The PDK used here is ASAP7 with modified .lib files: the timing, capacitance and power values were changed, while the .lef, .gds and wire RC files are unchanged. All results below are for the modified .lib, and differ from what the original PDK gives.

$ cat src/rtl/pcileech_rx_pkg.sv
// Shared definitions for the FT601 receive-stream unpacker: default framing
// constants, control-word type encodings and the unpacker FSM state type.
package pcileech_rx_pkg;

   localparam logic [31:0] FILLER_WORD_DEF = 32'h66665555;
   localparam logic [7:0]  CTRL_MAGIC_DEF  = 8'h77;

   localparam logic [1:0] TYPE_TLP      = 2'b00;
   localparam logic [1:0] TYPE_TLP_LAST = 2'b01;
   localparam logic [1:0] TYPE_CFG      = 2'b10;
   localparam logic [1:0] TYPE_CMD      = 2'b11;

   typedef enum logic {
      WAIT_DATA = 1'b0,
      WAIT_CTRL = 1'b1
   } rx_state_t;

endpackage

$ cat src/rtl/pcileech_rx_unpack_if.sv
// Bus bundle between the FT601 receive side and the unpacker's TLP/config/
// command/status outputs. slave = unpacker view, master = driver/observer view.
interface pcileech_rx_unpack_if #(
   parameter int ERRCNT_W = 16
);
   logic [31:0]         ft601_rx_data;
   logic                ft601_rx_wren;
   logic [31:0]         pcie_tlp_tx_data;
   logic                pcie_tlp_tx_last;
   logic                pcie_tlp_tx_valid;
   logic [63:0]         pcie_cfg_tx_data;
   logic                pcie_cfg_tx_valid;
   logic [63:0]         cmd_data;
   logic                cmd_valid;
   logic [ERRCNT_W-1:0] err_count;
   logic                sync_lost;

   modport slave (
      input  ft601_rx_data, ft601_rx_wren,
      output pcie_tlp_tx_data, pcie_tlp_tx_last, pcie_tlp_tx_valid,
      output pcie_cfg_tx_data, pcie_cfg_tx_valid, cmd_data, cmd_valid,
      output err_count, sync_lost
   );

   modport master (
      output ft601_rx_data, ft601_rx_wren,
      input  pcie_tlp_tx_data, pcie_tlp_tx_last, pcie_tlp_tx_valid,
      input  pcie_cfg_tx_data, pcie_cfg_tx_valid, cmd_data, cmd_valid,
      input  err_count, sync_lost
   );
endinterface

$ cat src/rtl/pcileech_rx_unpack.sv
// Splits the FT601 DWORD stream into {data, control} pairs and routes them to TLP,
// config or command outputs. Define PCILEECH_RX_ERRCNT_EN to build err_count/sync_lost.
module pcileech_rx_unpack
   import pcileech_rx_pkg::*;
#(
   parameter logic [31:0] FILLER_WORD = FILLER_WORD_DEF,
   parameter logic [7:0]  CTRL_MAGIC  = CTRL_MAGIC_DEF,
   parameter int          ERRCNT_W    = 16
) (
   input  logic                clk,
   input  logic                rst_n,
   pcileech_rx_unpack_if.slave bus
);

   rx_state_t   state_q, state_d;
   logic [31:0] hold_p0, hold_d;
   logic        word_ok, magic_ok;
   logic [1:0]  ctrl_type;
   logic        emit_tlp, emit_last, emit_cfg, emit_cmd;

   logic [31:0] tlp_data_p1;
   logic        tlp_last_p1, vld_tlp_p1;
   logic [63:0] cfg_data_p1, cmd_data_p1;
   logic        vld_cfg_p1, vld_cmd_p1;

   assign word_ok   = bus.ft601_rx_wren && (bus.ft601_rx_data != FILLER_WORD);
   assign magic_ok  = (bus.ft601_rx_data[31:24] == CTRL_MAGIC);
   assign ctrl_type = bus.ft601_rx_data[17:16];

   always_comb begin
      state_d   = state_q;
      hold_d    = hold_p0;
      emit_tlp  = 1'b0;
      emit_last = 1'b0;
      emit_cfg  = 1'b0;
      emit_cmd  = 1'b0;
      if (word_ok) begin
         case (state_q)
            WAIT_DATA: begin
               hold_d  = bus.ft601_rx_data;
               state_d = WAIT_CTRL;
            end
            WAIT_CTRL: begin
               if (magic_ok) begin
                  state_d = WAIT_DATA;
                  case (ctrl_type)
                     TYPE_TLP:      emit_tlp = 1'b1;
                     TYPE_TLP_LAST: begin
                        emit_tlp  = 1'b1;
                        emit_last = 1'b1;
                     end
                     TYPE_CFG:      emit_cfg = 1'b1;
                     default:       emit_cmd = 1'b1;
                  endcase
               end else begin
                  // Slide by one DWORD: the bad control word may be the real data word.
                  hold_d = bus.ft601_rx_data;
               end
            end
            default: state_d = WAIT_DATA;
         endcase
      end
   end

   always_ff @(posedge clk or negedge rst_n) begin
      if (!rst_n) begin
         state_q <= WAIT_DATA;
         hold_p0 <= '0;
      end else begin
         state_q <= state_d;
         hold_p0 <= hold_d;
      end
   end

   // Output register stage: strobes for one cycle, data holds between strobes.
   always_ff @(posedge clk or negedge rst_n) begin
      if (!rst_n) begin
         tlp_data_p1 <= '0;
         tlp_last_p1 <= 1'b0;
         vld_tlp_p1  <= 1'b0;
         cfg_data_p1 <= '0;
         vld_cfg_p1  <= 1'b0;
         cmd_data_p1 <= '0;
         vld_cmd_p1  <= 1'b0;
      end else begin
         vld_tlp_p1 <= emit_tlp;
         vld_cfg_p1 <= emit_cfg;
         vld_cmd_p1 <= emit_cmd;
         if (emit_tlp) begin
            tlp_data_p1 <= hold_p0;
            tlp_last_p1 <= emit_last;
         end
         if (emit_cfg) cfg_data_p1 <= {bus.ft601_rx_data, hold_p0};
         if (emit_cmd) cmd_data_p1 <= {bus.ft601_rx_data, hold_p0};
      end
   end

   assign bus.pcie_tlp_tx_data  = tlp_data_p1;
   assign bus.pcie_tlp_tx_last  = tlp_last_p1;
   assign bus.pcie_tlp_tx_valid = vld_tlp_p1;
   assign bus.pcie_cfg_tx_data  = cfg_data_p1;
   assign bus.pcie_cfg_tx_valid = vld_cfg_p1;
   assign bus.cmd_data          = cmd_data_p1;
   assign bus.cmd_valid         = vld_cmd_p1;

`ifdef PCILEECH_RX_ERRCNT_EN
   logic [ERRCNT_W-1:0] err_count_p1;
   logic                sync_lost_p1;
   logic                bad_ctrl, emit_any;

   function automatic logic [ERRCNT_W-1:0] sat_inc(input logic [ERRCNT_W-1:0] v);
      return (&v) ? v : v + ERRCNT_W'(1);
   endfunction

   assign bad_ctrl = word_ok && (state_q == WAIT_CTRL) && !magic_ok;
   assign emit_any = emit_tlp || emit_cfg || emit_cmd;

   always_ff @(posedge clk or negedge rst_n) begin
      if (!rst_n) begin
         err_count_p1 <= '0;
         sync_lost_p1 <= 1'b0;
      end else if (bad_ctrl) begin
         err_count_p1 <= sat_inc(err_count_p1);
         sync_lost_p1 <= 1'b1;
      end else if (emit_any) begin
         sync_lost_p1 <= 1'b0;
      end
   end

   assign bus.err_count = err_count_p1;
   assign bus.sync_lost = sync_lost_p1;
`else
   assign bus.err_count = {ERRCNT_W{1'b0}};
   assign bus.sync_lost = 1'b0;
`endif

endmodule

$ cat src/flat_wrapper.sv
// flat-port wrapper written by rule: the top's interface ports become plain ports
module pcileech_rx_unpack_flat import pcileech_rx_pkg::*;
#(
   parameter logic [31:0] FILLER_WORD = FILLER_WORD_DEF,
   parameter logic [7:0]  CTRL_MAGIC  = CTRL_MAGIC_DEF,
   parameter int          ERRCNT_W    = 16
)
  (clk, rst_n, bus_ft601_rx_data, bus_ft601_rx_wren, bus_pcie_tlp_tx_data, bus_pcie_tlp_tx_last, bus_pcie_tlp_tx_valid, bus_pcie_cfg_tx_data, bus_pcie_cfg_tx_valid, bus_cmd_data, bus_cmd_valid, bus_err_count, bus_sync_lost);
  pcileech_rx_unpack_if #(.ERRCNT_W(ERRCNT_W)) bus_i ();
  input  logic clk;
  input  logic rst_n;
  input wire logic [$bits(bus_i.ft601_rx_data)-1:0] bus_ft601_rx_data;
  input wire logic [$bits(bus_i.ft601_rx_wren)-1:0] bus_ft601_rx_wren;
  output wire logic [$bits(bus_i.pcie_tlp_tx_data)-1:0] bus_pcie_tlp_tx_data;
  output wire logic [$bits(bus_i.pcie_tlp_tx_last)-1:0] bus_pcie_tlp_tx_last;
  output wire logic [$bits(bus_i.pcie_tlp_tx_valid)-1:0] bus_pcie_tlp_tx_valid;
  output wire logic [$bits(bus_i.pcie_cfg_tx_data)-1:0] bus_pcie_cfg_tx_data;
  output wire logic [$bits(bus_i.pcie_cfg_tx_valid)-1:0] bus_pcie_cfg_tx_valid;
  output wire logic [$bits(bus_i.cmd_data)-1:0] bus_cmd_data;
  output wire logic [$bits(bus_i.cmd_valid)-1:0] bus_cmd_valid;
  output wire logic [$bits(bus_i.err_count)-1:0] bus_err_count;
  output wire logic [$bits(bus_i.sync_lost)-1:0] bus_sync_lost;
  assign bus_i.ft601_rx_data = bus_ft601_rx_data;
  assign bus_i.ft601_rx_wren = bus_ft601_rx_wren;
  assign bus_pcie_tlp_tx_data = bus_i.pcie_tlp_tx_data;
  assign bus_pcie_tlp_tx_last = bus_i.pcie_tlp_tx_last;
  assign bus_pcie_tlp_tx_valid = bus_i.pcie_tlp_tx_valid;
  assign bus_pcie_cfg_tx_data = bus_i.pcie_cfg_tx_data;
  assign bus_pcie_cfg_tx_valid = bus_i.pcie_cfg_tx_valid;
  assign bus_cmd_data = bus_i.cmd_data;
  assign bus_cmd_valid = bus_i.cmd_valid;
  assign bus_err_count = bus_i.err_count;
  assign bus_sync_lost = bus_i.sync_lost;
  pcileech_rx_unpack #(.FILLER_WORD(FILLER_WORD), .CTRL_MAGIC(CTRL_MAGIC), .ERRCNT_W(ERRCNT_W)) u_core (.clk(clk), .rst_n(rst_n), .bus(bus_i));
endmodule
$ cat config.mk
export PLATFORM = asap7
export DESIGN_NAME = pcileech_rx_unpack_flat
export DESIGN_NICKNAME = d
export VERILOG_FILES = /design/src/rtl/pcileech_rx_pkg.sv /design/src/rtl/pcileech_rx_unpack_if.sv /design/src/rtl/pcileech_rx_unpack.sv /design/src/flat_wrapper.sv
export SDC_FILE = /design/constraint.sdc
export NUM_CORES = 1
export LEC_CHECK = 0
export BUFFER_PORTS_ARGS = -buffer_cell BUFx2_ASAP7_75t_R
export CAP_MARGIN = 25
export CORE_ASPECT_RATIO = 0.7
export CORE_MARGIN = 0.75
export CORE_UTILIZATION = 58
export CORNER = TC
export CTS_CLUSTER_DIAMETER = 10
export DETAILED_ROUTE_END_ITERATION = 10
export HOLD_SLACK_MARGIN = 8.0
export PLACE_DENSITY = 0.85
export SLEW_MARGIN = 40
export SYNTH_ARGS = -nofsm -noshare
export SYNTH_HDL_FRONTEND = slang
export SYNTH_SLANG_ARGS = --single-unit
export TC_NLDM_LIB_FILES = /design/modified/asap7sc7p5t_AO_RVT_TT_nldm_211120.lib /design/modified/asap7sc7p5t_INVBUF_RVT_TT_nldm_220122.lib /design/modified/asap7sc7p5t_OA_RVT_TT_nldm_211120.lib /design/modified/asap7sc7p5t_SIMPLE_RVT_TT_nldm_211120.lib /design/modified/asap7sc7p5t_SEQ_RVT_TT_nldm_220123.lib
$ cat constraint.sdc
# times in ps, capacitances in fF
create_clock -name clk -period 781 [get_ports clk]
set_clock_uncertainty 10 [all_clocks]
set_input_delay 156.2 -clock clk [delete_from_list [all_inputs] [get_ports clk]]
set_output_delay 156.2 -clock clk [all_outputs]
set_load 2 [all_outputs]
$ cat asap7_excerpts/config.mk
# Some lines of asap7/config.mk
# A value set with ?= is a default, which the design's own settings replace.
export DONT_USE_CELLS          = *x1p*_ASAP7* *xp*_ASAP7*
export DONT_USE_CELLS          += SDF* ICG*
export IO_PLACER_H             ?= M4
export IO_PLACER_V             ?= M5
export MIN_ROUTING_LAYER       ?= M2
export MIN_CLK_ROUTING_LAYER   ?= M4
export MAX_ROUTING_LAYER       ?= M7
$ cat asap7_excerpts/tech.lef
# Some lines of asap7/lef/asap7_tech_1x_201209.lef
LAYER M1
  TYPE ROUTING ;
  DIRECTION VERTICAL ;
  PITCH 0.036 ;
  WIDTH 0.018 ;
END M1
LAYER M2
  TYPE ROUTING ;
  DIRECTION HORIZONTAL ;
  WIDTH 0.018 ;
  PITCH 0.045 0.036 ;
END M2
LAYER M3
  TYPE ROUTING ;
  DIRECTION VERTICAL ;
  PITCH 0.036 ;
  WIDTH 0.018 ;
END M3
LAYER M4
  TYPE ROUTING ;
  DIRECTION HORIZONTAL ;
  PITCH 0.048 ;
  WIDTH 0.024 ;
END M4
LAYER M5
  TYPE ROUTING ;
  DIRECTION VERTICAL ;
  PITCH 0.048 ;
  WIDTH 0.024 ;
END M5
LAYER M6
  TYPE ROUTING ;
  DIRECTION HORIZONTAL ;
  PITCH 0.064 ;
  WIDTH 0.032 ;
END M6
LAYER M7
  TYPE ROUTING ;
  DIRECTION VERTICAL ;
  PITCH 0.064 ;
  WIDTH 0.032 ;
  TYPE ROUTING ;
  DIRECTION VERTICAL ;
END M7
# Some lines of asap7/lef/asap7sc7p5t_28_R_1x_220121a.lef
SITE asap7sc7p5t
  CLASS CORE ;
  SIZE 0.054 BY 0.270 ;
END asap7sc7p5t
$ cat asap7_excerpts/setRC.tcl
# Some lines of asap7/setRC.tcl
# kohm/um and fF/um, for estimates until the routed wires are extracted.
set_layer_rc -layer M2 -resistance 4.62311E-02 -capacitance 1.84542E-01
set_layer_rc -layer M3 -resistance 3.63251E-02 -capacitance 1.53955E-01
set_layer_rc -layer M4 -resistance 2.03083E-02 -capacitance 1.89434E-01
set_layer_rc -layer M5 -resistance 1.93005E-02 -capacitance 1.71593E-01
set_layer_rc -layer M6 -resistance 1.18619E-02 -capacitance 1.76146E-01
set_layer_rc -layer M7 -resistance 1.25311E-02 -capacitance 1.47030E-01
set_wire_rc -signal -resistance 3.23151E-02 -capacitance 1.73323E-01
set_wire_rc -clock -resistance 5.13971E-02 -capacitance 1.44549E-01
$ cat asap7_excerpts/modified/cells.lib
/* modified .lib: these are not the original PDK's values */
/* Excerpt of the modified library that the flow read. Cells: for some kinds of gate, the type with
   the most total area after synthesis. It also covers part of the worst setup path after synthesis.
   Some of that path's arcs have their delay table, with only the index points near the path's slews
   and loads. Of an arc's conditions, only those that set its delay on the path are kept. Further
   tables are examples, with their first few index points only. Units and nominal conditions, the
   same in each file, are given once. Other cells, attributes and tables are omitted. */
/* /design/modified/asap7sc7p5t_AO_RVT_TT_nldm_211120.lib (modified) */
library (asap7sc7p5t_AO_RVT_TT_nldm_211120) {
  delay_model : table_lookup;
  capacitive_load_unit (1,ff);
  leakage_power_unit : "1pW";
  time_unit : "1ps";
  voltage_unit : "1V";
  input_threshold_pct_fall : 50;
  input_threshold_pct_rise : 50;
  nom_voltage : 0.7;
  output_threshold_pct_fall : 50;
  output_threshold_pct_rise : 50;
  slew_lower_threshold_pct_fall : 10;
  slew_lower_threshold_pct_rise : 10;
  slew_upper_threshold_pct_fall : 90;
  slew_upper_threshold_pct_rise : 90;
  lu_table_template (delay_template_7x7_x1) {
    variable_1 : input_net_transition;
    variable_2 : total_output_net_capacitance;
  }
  cell (AOI21x1_ASAP7_75t_R) {
    area : 0.11664;
    leakage_power () {
      value : 102.837;
    }
    pin (Y) {
      direction : output;
      function : "(!A1 * !B) + (!A2 * !B)";
      timing () {
        related_pin : "B";
        timing_sense : negative_unate;
        timing_type : combinational;
        when : "(A1 * !A2)";
        cell_rise (delay_template_7x7_x1) {
          index_1 ("5, 10, 20, 40");
          index_2 ("0.36, 0.72, 1.44");
          values ( \
            "9.77021, 11.4065, 14.6184", \
            "11.4382, 13.0471, 16.3172", \
            "14.5156, 16.5175, 19.8946", \
            "18.6897, 21.2787, 25.8545" \
          );
        }
      }
    }
    pin (A1) {
      direction : input;
      capacitance : 1.2349;
      rise_capacitance : 1.2197;
      fall_capacitance : 1.2349;
    }
    pin (A2) {
      direction : input;
      capacitance : 1.06925;
      rise_capacitance : 1.06925;
      fall_capacitance : 1.06834;
    }
    pin (B) {
      direction : input;
      capacitance : 1.25915;
      rise_capacitance : 1.25915;
      fall_capacitance : 1.25696;
    }
  }
}
/* /design/modified/asap7sc7p5t_INVBUF_RVT_TT_nldm_220122.lib (modified) */
library (asap7sc7p5t_INVBUF_RVT_TT_nldm_211120) {
  lu_table_template (delay_template_7x7_x1) {
    variable_1 : input_net_transition;
    variable_2 : total_output_net_capacitance;
  }
  cell (BUFx2_ASAP7_75t_R) {
    area : 0.0729;
    leakage_power () {
      value : 80.4913;
    }
    pin (Y) {
      direction : output;
      function : "A";
      timing () {
        related_pin : "A";
        timing_sense : positive_unate;
        timing_type : combinational;
        cell_fall (delay_template_7x7_x1) {
          index_1 ("20, 40");
          index_2 ("2.88, 5.76, 11.52");
          values ( \
            "34.0603, 40.6597, 53.0812", \
            "42.4454, 49.1562, 61.4977" \
          );
        }
      }
    }
    pin (A) {
      direction : input;
      capacitance : 0.480851;
      rise_capacitance : 0.480851;
      fall_capacitance : 0.480807;
    }
  }
  cell (INVx1_ASAP7_75t_R) {
    area : 0.04374;
    leakage_power () {
      value : 38.8807;
    }
    pin (Y) {
      direction : output;
      function : "!A";
      timing () {
        related_pin : "A";
        timing_sense : negative_unate;
        timing_type : combinational;
        cell_rise (delay_template_7x7_x1) {
          index_1 ("5, 10");
          index_2 ("0.72, 1.44");
          values ( \
            "11.3277, 16.1396", \
            "14.267, 19.0501" \
          );
        }
      }
    }
    pin (A) {
      direction : input;
      capacitance : 0.793508;
      rise_capacitance : 0.793508;
      fall_capacitance : 0.793148;
    }
  }
}
/* /design/modified/asap7sc7p5t_OA_RVT_TT_nldm_211120.lib (modified) */
library (asap7sc7p5t_OA_RVT_TT_nldm_211120) {
  lu_table_template (delay_template_7x7_x1) {
    variable_1 : input_net_transition;
    variable_2 : total_output_net_capacitance;
  }
  power_lut_template (power_template_7x7_x1) {
    variable_1 : input_transition_time;
    variable_2 : total_output_net_capacitance;
  }
  cell (OA211x2_ASAP7_75t_R) {
    area : 0.11664;
    pin (Y) {
      direction : output;
      function : "(A1 * B * C) + (A2 * B * C)";
      timing () {
        related_pin : "A2";
        timing_sense : positive_unate;
        timing_type : combinational;
        cell_fall (delay_template_7x7_x1) {
          index_1 ("20, 40");
          index_2 ("1.44, 2.88, 5.76");
          values ( \
            "44.7419, 49.6846, 57.6261", \
            "53.0675, 57.949, 65.8939" \
          );
        }
      }
    }
    pin (A1) {
      direction : input;
      capacitance : 0.590591;
      rise_capacitance : 0.584579;
      fall_capacitance : 0.590591;
    }
    pin (A2) {
      direction : input;
      capacitance : 0.625459;
      rise_capacitance : 0.625148;
      fall_capacitance : 0.625459;
    }
    pin (B) {
      direction : input;
      capacitance : 0.476513;
      rise_capacitance : 0.476513;
      fall_capacitance : 0.468934;
    }
    pin (C) {
      direction : input;
      capacitance : 0.489389;
      rise_capacitance : 0.489389;
      fall_capacitance : 0.478986;
    }
  }
  cell (OA21x2_ASAP7_75t_R) {
    area : 0.10206;
    leakage_power () {
      value : 108.471;
    }
    pin (Y) {
      direction : output;
      function : "(A1 * B) + (A2 * B)";
      internal_power () {
        related_pin : "B";
        when : "(!A1 * A2)";
        rise_power (power_template_7x7_x1) {
          index_1 ("5, 10");
          index_2 ("1.44, 2.88");
          values ( \
            "0.329533, 0.345458", \
            "0.322508, 0.337953" \
          );
        }
      }
    }
    pin (A1) {
      direction : input;
      capacitance : 0.671168;
      rise_capacitance : 0.662045;
      fall_capacitance : 0.671168;
    }
    pin (A2) {
      direction : input;
      capacitance : 0.707718;
      rise_capacitance : 0.706548;
      fall_capacitance : 0.707718;
    }
    pin (B) {
      direction : input;
      capacitance : 0.692911;
      rise_capacitance : 0.692911;
      fall_capacitance : 0.683784;
    }
  }
}
/* /design/modified/asap7sc7p5t_SIMPLE_RVT_TT_nldm_211120.lib (modified) */
library (asap7sc7p5t_SIMPLE_RVT_TT_nldm_211120) {
  lu_table_template (delay_template_7x7_x1) {
    variable_1 : input_net_transition;
    variable_2 : total_output_net_capacitance;
  }
  power_lut_template (power_template_7x7_x1) {
    variable_1 : input_transition_time;
    variable_2 : total_output_net_capacitance;
  }
  cell (AND2x2_ASAP7_75t_R) {
    area : 0.08748;
    leakage_power () {
      value : 85.378;
    }
    pin (Y) {
      direction : output;
      function : "(A * B)";
      timing () {
        related_pin : "A";
        timing_sense : positive_unate;
        timing_type : combinational;
        cell_rise (delay_template_7x7_x1) {
          index_1 ("5, 10, 20");
          index_2 ("1.44, 2.88, 5.76");
          values ( \
            "24.527, 29.0497, 36.9076", \
            "26.0559, 30.565, 38.4531", \
            "28.9697, 33.4711, 41.3391" \
          );
        }
      }
    }
    pin (A) {
      direction : input;
      capacitance : 0.618657;
      rise_capacitance : 0.618657;
      fall_capacitance : 0.601732;
    }
    pin (B) {
      direction : input;
      capacitance : 0.673692;
      rise_capacitance : 0.673312;
      fall_capacitance : 0.673692;
    }
  }
  cell (NAND2x1_ASAP7_75t_R) {
    area : 0.08748;
    leakage_power () {
      value : 83.9367;
    }
    pin (Y) {
      direction : output;
      function : "(!A) + (!B)";
      timing () {
        related_pin : "A";
        timing_sense : negative_unate;
        timing_type : combinational;
        cell_rise (delay_template_7x7_x1) {
          index_1 ("5, 10, 20");
          index_2 ("0.72, 1.44, 2.88");
          values ( \
            "11.1035, 14.2752, 20.4614", \
            "12.939, 16.2148, 22.3803", \
            "16.8532, 20.0673, 26.3093" \
          );
        }
      }
      internal_power () {
        related_pin : "B";
        rise_power (power_template_7x7_x1) {
          index_1 ("5, 10, 20");
          index_2 ("0.72, 1.44");
          values ( \
            "0.310232, 0.322573", \
            "0.298027, 0.307696", \
            "0.285954, 0.29331" \
          );
        }
      }
    }
    pin (A) {
      direction : input;
      capacitance : 0.851557;
      rise_capacitance : 0.851557;
      fall_capacitance : 0.820415;
    }
    pin (B) {
      direction : input;
      capacitance : 0.851685;
      rise_capacitance : 0.850405;
      fall_capacitance : 0.851685;
    }
  }
  cell (NOR2x1_ASAP7_75t_R) {
    area : 0.08748;
    leakage_power () {
      value : 70.574;
    }
    pin (Y) {
      direction : output;
      function : "(!A * !B)";
      timing () {
        related_pin : "A";
        timing_sense : negative_unate;
        timing_type : combinational;
        cell_rise (delay_template_7x7_x1) {
          index_1 ("5, 10");
          index_2 ("0.72, 1.44");
          values ( \
            "8.54645, 11.13", \
            "9.93105, 12.535" \
          );
        }
      }
    }
    pin (A) {
      direction : input;
      capacitance : 0.991346;
      rise_capacitance : 0.954106;
      fall_capacitance : 0.991346;
    }
    pin (B) {
      direction : input;
      capacitance : 1.00701;
      rise_capacitance : 1.00701;
      fall_capacitance : 1.00456;
    }
  }
  cell (OR4x1_ASAP7_75t_R) {
    area : 0.10206;
    pin (Y) {
      direction : output;
      function : "(A) + (B) + (C) + (D)";
      timing () {
        related_pin : "D";
        timing_sense : positive_unate;
        timing_type : combinational;
        cell_fall (delay_template_7x7_x1) {
          index_1 ("5, 10, 20");
          index_2 ("0.72, 1.44");
          values ( \
            "46.2092, 51.3384", \
            "47.4826, 52.5959", \
            "49.8317, 54.9714" \
          );
        }
      }
    }
    pin (A) {
      direction : input;
      capacitance : 0.667716;
      rise_capacitance : 0.667716;
      fall_capacitance : 0.663598;
    }
    pin (B) {
      direction : input;
      capacitance : 0.618078;
      rise_capacitance : 0.606003;
      fall_capacitance : 0.618078;
    }
    pin (C) {
      direction : input;
      capacitance : 0.61351;
      rise_capacitance : 0.601472;
      fall_capacitance : 0.61351;
    }
    pin (D) {
      direction : input;
      capacitance : 0.6353;
      rise_capacitance : 0.621367;
      fall_capacitance : 0.6353;
    }
  }
  cell (OR5x1_ASAP7_75t_R) {
    area : 0.11664;
    leakage_power () {
      value : 50.7026;
    }
    pin (Y) {
      direction : output;
      function : "(A) + (B) + (C) + (D) + (E)";
    }
    pin (A) {
      direction : input;
      capacitance : 0.57866;
      rise_capacitance : 0.57866;
      fall_capacitance : 0.577133;
    }
    pin (B) {
      direction : input;
      capacitance : 0.526027;
      rise_capacitance : 0.513135;
      fall_capacitance : 0.526027;
    }
    pin (C) {
      direction : input;
      capacitance : 0.524167;
      rise_capacitance : 0.510905;
      fall_capacitance : 0.524167;
    }
    pin (D) {
      direction : input;
      capacitance : 0.524872;
      rise_capacitance : 0.511886;
      fall_capacitance : 0.524872;
    }
    pin (E) {
      direction : input;
      capacitance : 0.566657;
      rise_capacitance : 0.55273;
      fall_capacitance : 0.566657;
    }
  }
  cell (TIEHIx1_ASAP7_75t_R) {
    area : 0.04374;
    leakage_power () {
      value : 0.464721;
    }
    pin (H) {
      direction : output;
      function : "1";
    }
  }
}
/* /design/modified/asap7sc7p5t_SEQ_RVT_TT_nldm_220123.lib (modified) */
library (asap7sc7p5t_SEQ_RVT_TT_nldm_220123) {
  lu_table_template (delay_template_7x7) {
    variable_1 : input_net_transition;
    variable_2 : total_output_net_capacitance;
  }
  power_lut_template (passive_power_template_7x1) {
    variable_1 : input_transition_time;
  }
  cell (DFFASRHQNx1_ASAP7_75t_R) {
    area : 0.37908;
    leakage_power () {
      value : 259.7;
    }
    pin (QN) {
      direction : output;
      function : "IQN";
      timing () {
        related_pin : "CLK";
        timing_sense : non_unate;
        timing_type : rising_edge;
        cell_rise (delay_template_7x7) {
          index_1 ("5, 10");
          index_2 ("0.72, 1.44");
          values ( \
            "64.6204, 71.1555", \
            "66.7935, 73.3265" \
          );
        }
      }
    }
    pin (CLK) {
      direction : input;
      capacitance : 0.560108;
      rise_capacitance : 0.560108;
      fall_capacitance : 0.557926;
      internal_power () {
        when : "(!D * !RESETN * !SETN * !QN)";
        rise_power (passive_power_template_7x1) {
          index_1 ("5, 10, 20");
          values ( \
            "0.467274, 0.462189, 0.453649" \
          );
        }
      }
    }
    pin (D) {
      direction : input;
      capacitance : 0.679632;
      rise_capacitance : 0.679632;
      fall_capacitance : 0.676094;
    }
    pin (RESETN) {
      direction : input;
      capacitance : 0.895146;
      rise_capacitance : 0.895146;
      fall_capacitance : 0.892162;
    }
    pin (SETN) {
      direction : input;
      capacitance : 1.30613;
      rise_capacitance : 1.30346;
      fall_capacitance : 1.30613;
    }
    ff (IQN,IQNN) {
      clear : "!SETN";
      clocked_on : "CLK";
      next_state : "!D";
      preset : "!RESETN";
    }
  }
}
Results with the modified .lib:
== Cells and area after synthesis, for the excerpt's cell types ==
Instances and area
  DFFASRHQNx1: count 197, area of all instances 74.679 um2
  NAND2x1: count 150, area of all instances 13.122 um2
  OA21x2: count 120, area of all instances 12.247 um2
  INVx1: count 188, area of all instances 8.223 um2
  AOI21x1: count 30, area of all instances 3.499 um2
  BUFx2: count 39, area of all instances 2.843 um2
  AND2x2: count 30, area of all instances 2.624 um2
  OA211x2: count 18, area of all instances 2.100 um2
  OR5x1: count 5, area of all instances 0.583 um2
  OR4x1: count 4, area of all instances 0.408 um2
  NOR2x1: count 2, area of all instances 0.175 um2
  TIEHIx1: count 1, area of all instances 0.044 um2
  types not in the excerpt (14): count 65, area of all instances 7.290 um2
  all cells: count 849, area of all instances 127.837 um2

== Cell delays on the worst setup path before layout ==
Ideal clock, no wire load.
Start of the path
  path kind: in2reg
  input arrival: 156.2 ps
Arc by arc
  OR4x1: pins D->Y, edge in and out fall->fall, slew at the input 0.0 ps, output load 0.57 fF, arc delay 43.8 ps, arrival at the output 200.0 ps
  OR5x1: pins E->Y, edge in and out fall->fall, slew at the input 16.3 ps, output load 0.66 fF, arc delay 59.7 ps, arrival at the output 259.7 ps
  OR4x1: pins A->Y, edge in and out fall->fall, slew at the input 19.9 ps, output load 2.91 fF, arc delay 57.5 ps, arrival at the output 317.2 ps
  BUFx2: pins A->Y, edge in and out fall->fall, slew at the input 36.4 ps, output load 6.19 fF, arc delay 48.6 ps, arrival at the output 365.7 ps
  OA211x2: pins A2->Y, edge in and out fall->fall, slew at the input 32.4 ps, output load 1.26 fF, arc delay 49.3 ps, arrival at the output 415.0 ps
  AOI21x1: pins B->Y, edge in and out fall->rise, slew at the input 18.8 ps, output load 0.68 fF, arc delay 15.9 ps, arrival at the output 430.9 ps
At the end point
  arrival: 430.9 ps
  required time: 735.9 ps
  setup slack: 305.0 ps

Results with the modified .lib:
==> results.md <==
* Status: finished, final reports clean
* Clock power frac at 41.7%
* Yosys warning total at 1
* Number of global-route vias before repair at 7879
* Hold Vio Cnt, Final at 0
* Synth Cell Area at 127.8 um^2
* R2R depth at 5
* Worst-margin pin slew at 179.3 ps
* Max_cap viols at 0
* Maximum VDD drop at 2.608 mV
* IO Pins at 216
* Flops & latches, synth at 197
* DPL Wire Length at 1938 um
* Setup tns final at 0 ps
* Final setup viols at 0
* WHS at 30.52 ps
* Fin. max-slew vios at 0
* TritonRoute pass-1 iters at 4
* H-tree depth at 4
* Antenna violation net count after detailed routing at 0
* Sw Ratio at 21.47%
* Crit. End Element: flop
* WP data arrival at 569 ps
* Unique masters post-synth at 26
* Final wirelength at 2609 um
* Sequential area share after synthesis at 58.42%
* Setup Crit Path Kind: in2reg
* Reg power frac at 49.8%
* Via-to-Cell Ratio at 6.544
* First-pass GRT wire length at 4024 um
* Core Region at 215.2 um^2
* Max Clk Rate at 1999 MHz
* Critical path fanouts, max at 41
* Main area contributors after synthesis: DFFASRHQNx1 58%, NAND2x1 10%, OA21x2 9.6%
* Area Overhead vs Synth at 24.05%
* Post-CTS setup buffer count at 0
* GRT overflow at 0
* CTS Buffer Depth at 2
* Die area at 267.9 um^2
* Total GRT Usage at 11.93%
* Average cell area after synthesis at 0.1506 um^2
* Largest net degree at the start of global routing at 79
* FP Rows at 45
* Critical Path Source Type: input port
* Synth area leader: DFFASRHQNx1
* CTS sink count at 197
* Die Span Y at 13.92 um
* Initial core utilization at 59.40%
* Most frequent cells in the layout: 197 x BUFx2, 197 x DFFASRHQNx1, 197 x TIEHIx1
* Combinational fraction of design power at 8.5%
* GP Congestion at 0.5727
* Rel. slew slack at 43.98%
* Fin crit share at 64.05%
* DR vias at 8756
* Initial drt markers at 253
* P_leak at 0.09918 uW
* DRC viols at 0
* Internal power at 663.2 uW
* CP Data Required Time at 850 ps
* CTS Hold Buffers Added at 0
* Fin nets at 1271
* CTS tree: built
* # diodes at 0
* Min-Delay Path Class: in2async
* Num CTS Buffers at 17
* Yosys top cell area share at 58.42%
* DIE WIDTH at 19.24 um
* Wirelength per Cell at 1.950 um
* I/O Buffers at 198
* Clock transition at path regs at 27 ps
* Clk Latency, worst-skew pair at 110 ps
* RSZ-0062 raised after global routing: no
* Power per cell area at 5325 nW/um^2
* NetSw at 181.3 uW
* Post-synthesis cell count at 849
* Fin crit period at 500.3 ps
* Clock Tree Root: BUFx4
* Resized Gates After CTS at 0
* Layout cell share with drive strength beyond 1 at 33.73%
==> synthesized netlist by cell type <==
master / number
OR3x1: 1
AND3x1: 3
OA22x2: 1
OR4x1: 4
INVx1: 188
TIEHIx1: 1
NAND2x1: 150
AO21x1: 11
BUFx2: 39
AOI22x1: 1
BUFx12f: 1
OAI22x1: 12
AND4x1: 5
AND5x1: 2
OR5x1: 5
OA21x2: 120
NOR2x1: 2
AND2x2: 30
OA211x2: 18
OR2x2: 1
TIELOx1: 1
AOI21x1: 30
BUFx3: 16
BUFx6f: 8
DFFASRHQNx1: 197
OAI21x1: 2
==> power by group through the flow <==
stage | combinational (uW) | sequential [uW] | clock, uW
detailed placement | 68.0 | 434 | 0
floorplan | 45.0 | 432 | 0
finish | 71.5 | 421 | 352
global route | 74.6 | 421 | 362
global placement | 65.9 | 434 | 0
CTS | 68.2 | 421 | 353
==> flip-flops by register name, indices dropped and copies added, names as in the netlist <==
name,count
u_core.bus.cmd_data,64
u_core.bus.pcie_cfg_tx_data,64
u_core.bus.pcie_tlp_tx_data,32
u_core.hold_p0,32
u_core.bus.cmd_valid,1
u_core.bus.pcie_cfg_tx_valid,1
u_core.bus.pcie_tlp_tx_last,1
u_core.bus.pcie_tlp_tx_valid,1
u_core.state_q,1
==> logic make-up after synthesis <==
logic type	synth area share, %
simple gates	14.15
compound gates	16.49
buf+inv	10.87
flops	58.42
other cells	0.06843
==> final timing paths <==
kind	start	end	slack (ps)
worst max-delay path	bus_ft601_rx_data[30]	u_core.bus.pcie_cfg_tx_data[14]	281
worst min-delay path	rst_n	u_core.bus.pcie_cfg_tx_data[8]	31
worst max register to register	u_core.state_q	u_core.bus.pcie_tlp_tx_data[30]	321
worst min register to register	u_core.bus.pcie_cfg_tx_data[56]	u_core.bus.pcie_cfg_tx_data[56]	59
max in group asynchronous	rst_n	u_core.bus.pcie_tlp_tx_data[24]	516
min in group clk	u_core.bus.pcie_cfg_tx_data[56]	u_core.bus.pcie_cfg_tx_data[56]	59
==> per-stage QoR <==
step | setup slack, ps | power (uW) | cells | utilization (%) | area [um^2]
6_report | 280.7 | 844.5 | 1338 | 73.69 | 158.6
2_1_floorplan | 305.0 | 477.3 | 1061 | - | 137.1
5_1_grt | 279.5 | 857.7 | 1338 | 73.69 | 158.6
4_1_cts | 305.2 | 842.1 | 1330 | 72.55 | 156.1
3_3_place_gp | 198.5 | 499.9 | 1297 | 69.62 | 149.8
3_5_place_dp | 190.5 | 502.2 | 1299 | 69.89 | 150.4
==> worst max-delay path: stages <==
cell and delay, ps:
BUFx2 20, INVx1 18, OR5x1 102, OR5x1 77, BUFx6f 42, BUFx16f 58
NAND2x1 25, OA21x2 31
==> metal layers <==
| layer | track usage (%) | part of all wire (%) | up-vias | wire length [um] |
|---|---|---|---|---|
| M2 | 30.59 | 35 | 4742 | 915 |
| M3 | 21.44 | 45 | 757 | 1175 |
| M5 | 2.880 | 3.4 | 0 | 88 |
| M4 | 4.622 | 16 | 124 | 429 |
| M1 | - | - | 3133 | - |
| M6 | 0 | 0 | 0 | 0 |
| M7 | 0 | 0 | - | 0 |
==> area by class of cell <==
cell class | instances | area, um^2
clock buffers | 19 | 3.776
clock inverters | 12 | 1.954
fillers | 1105 | 56.61
inverters | 188 | 8.223
multi-input cells | 398 | 39.18
flip-flops and latches | 197 | 74.68
well taps | 90 | 2.624
tie cells | 214 | 9.360
repair buffers | 220 | 18.79
Power figures use the tool's default switching activity.
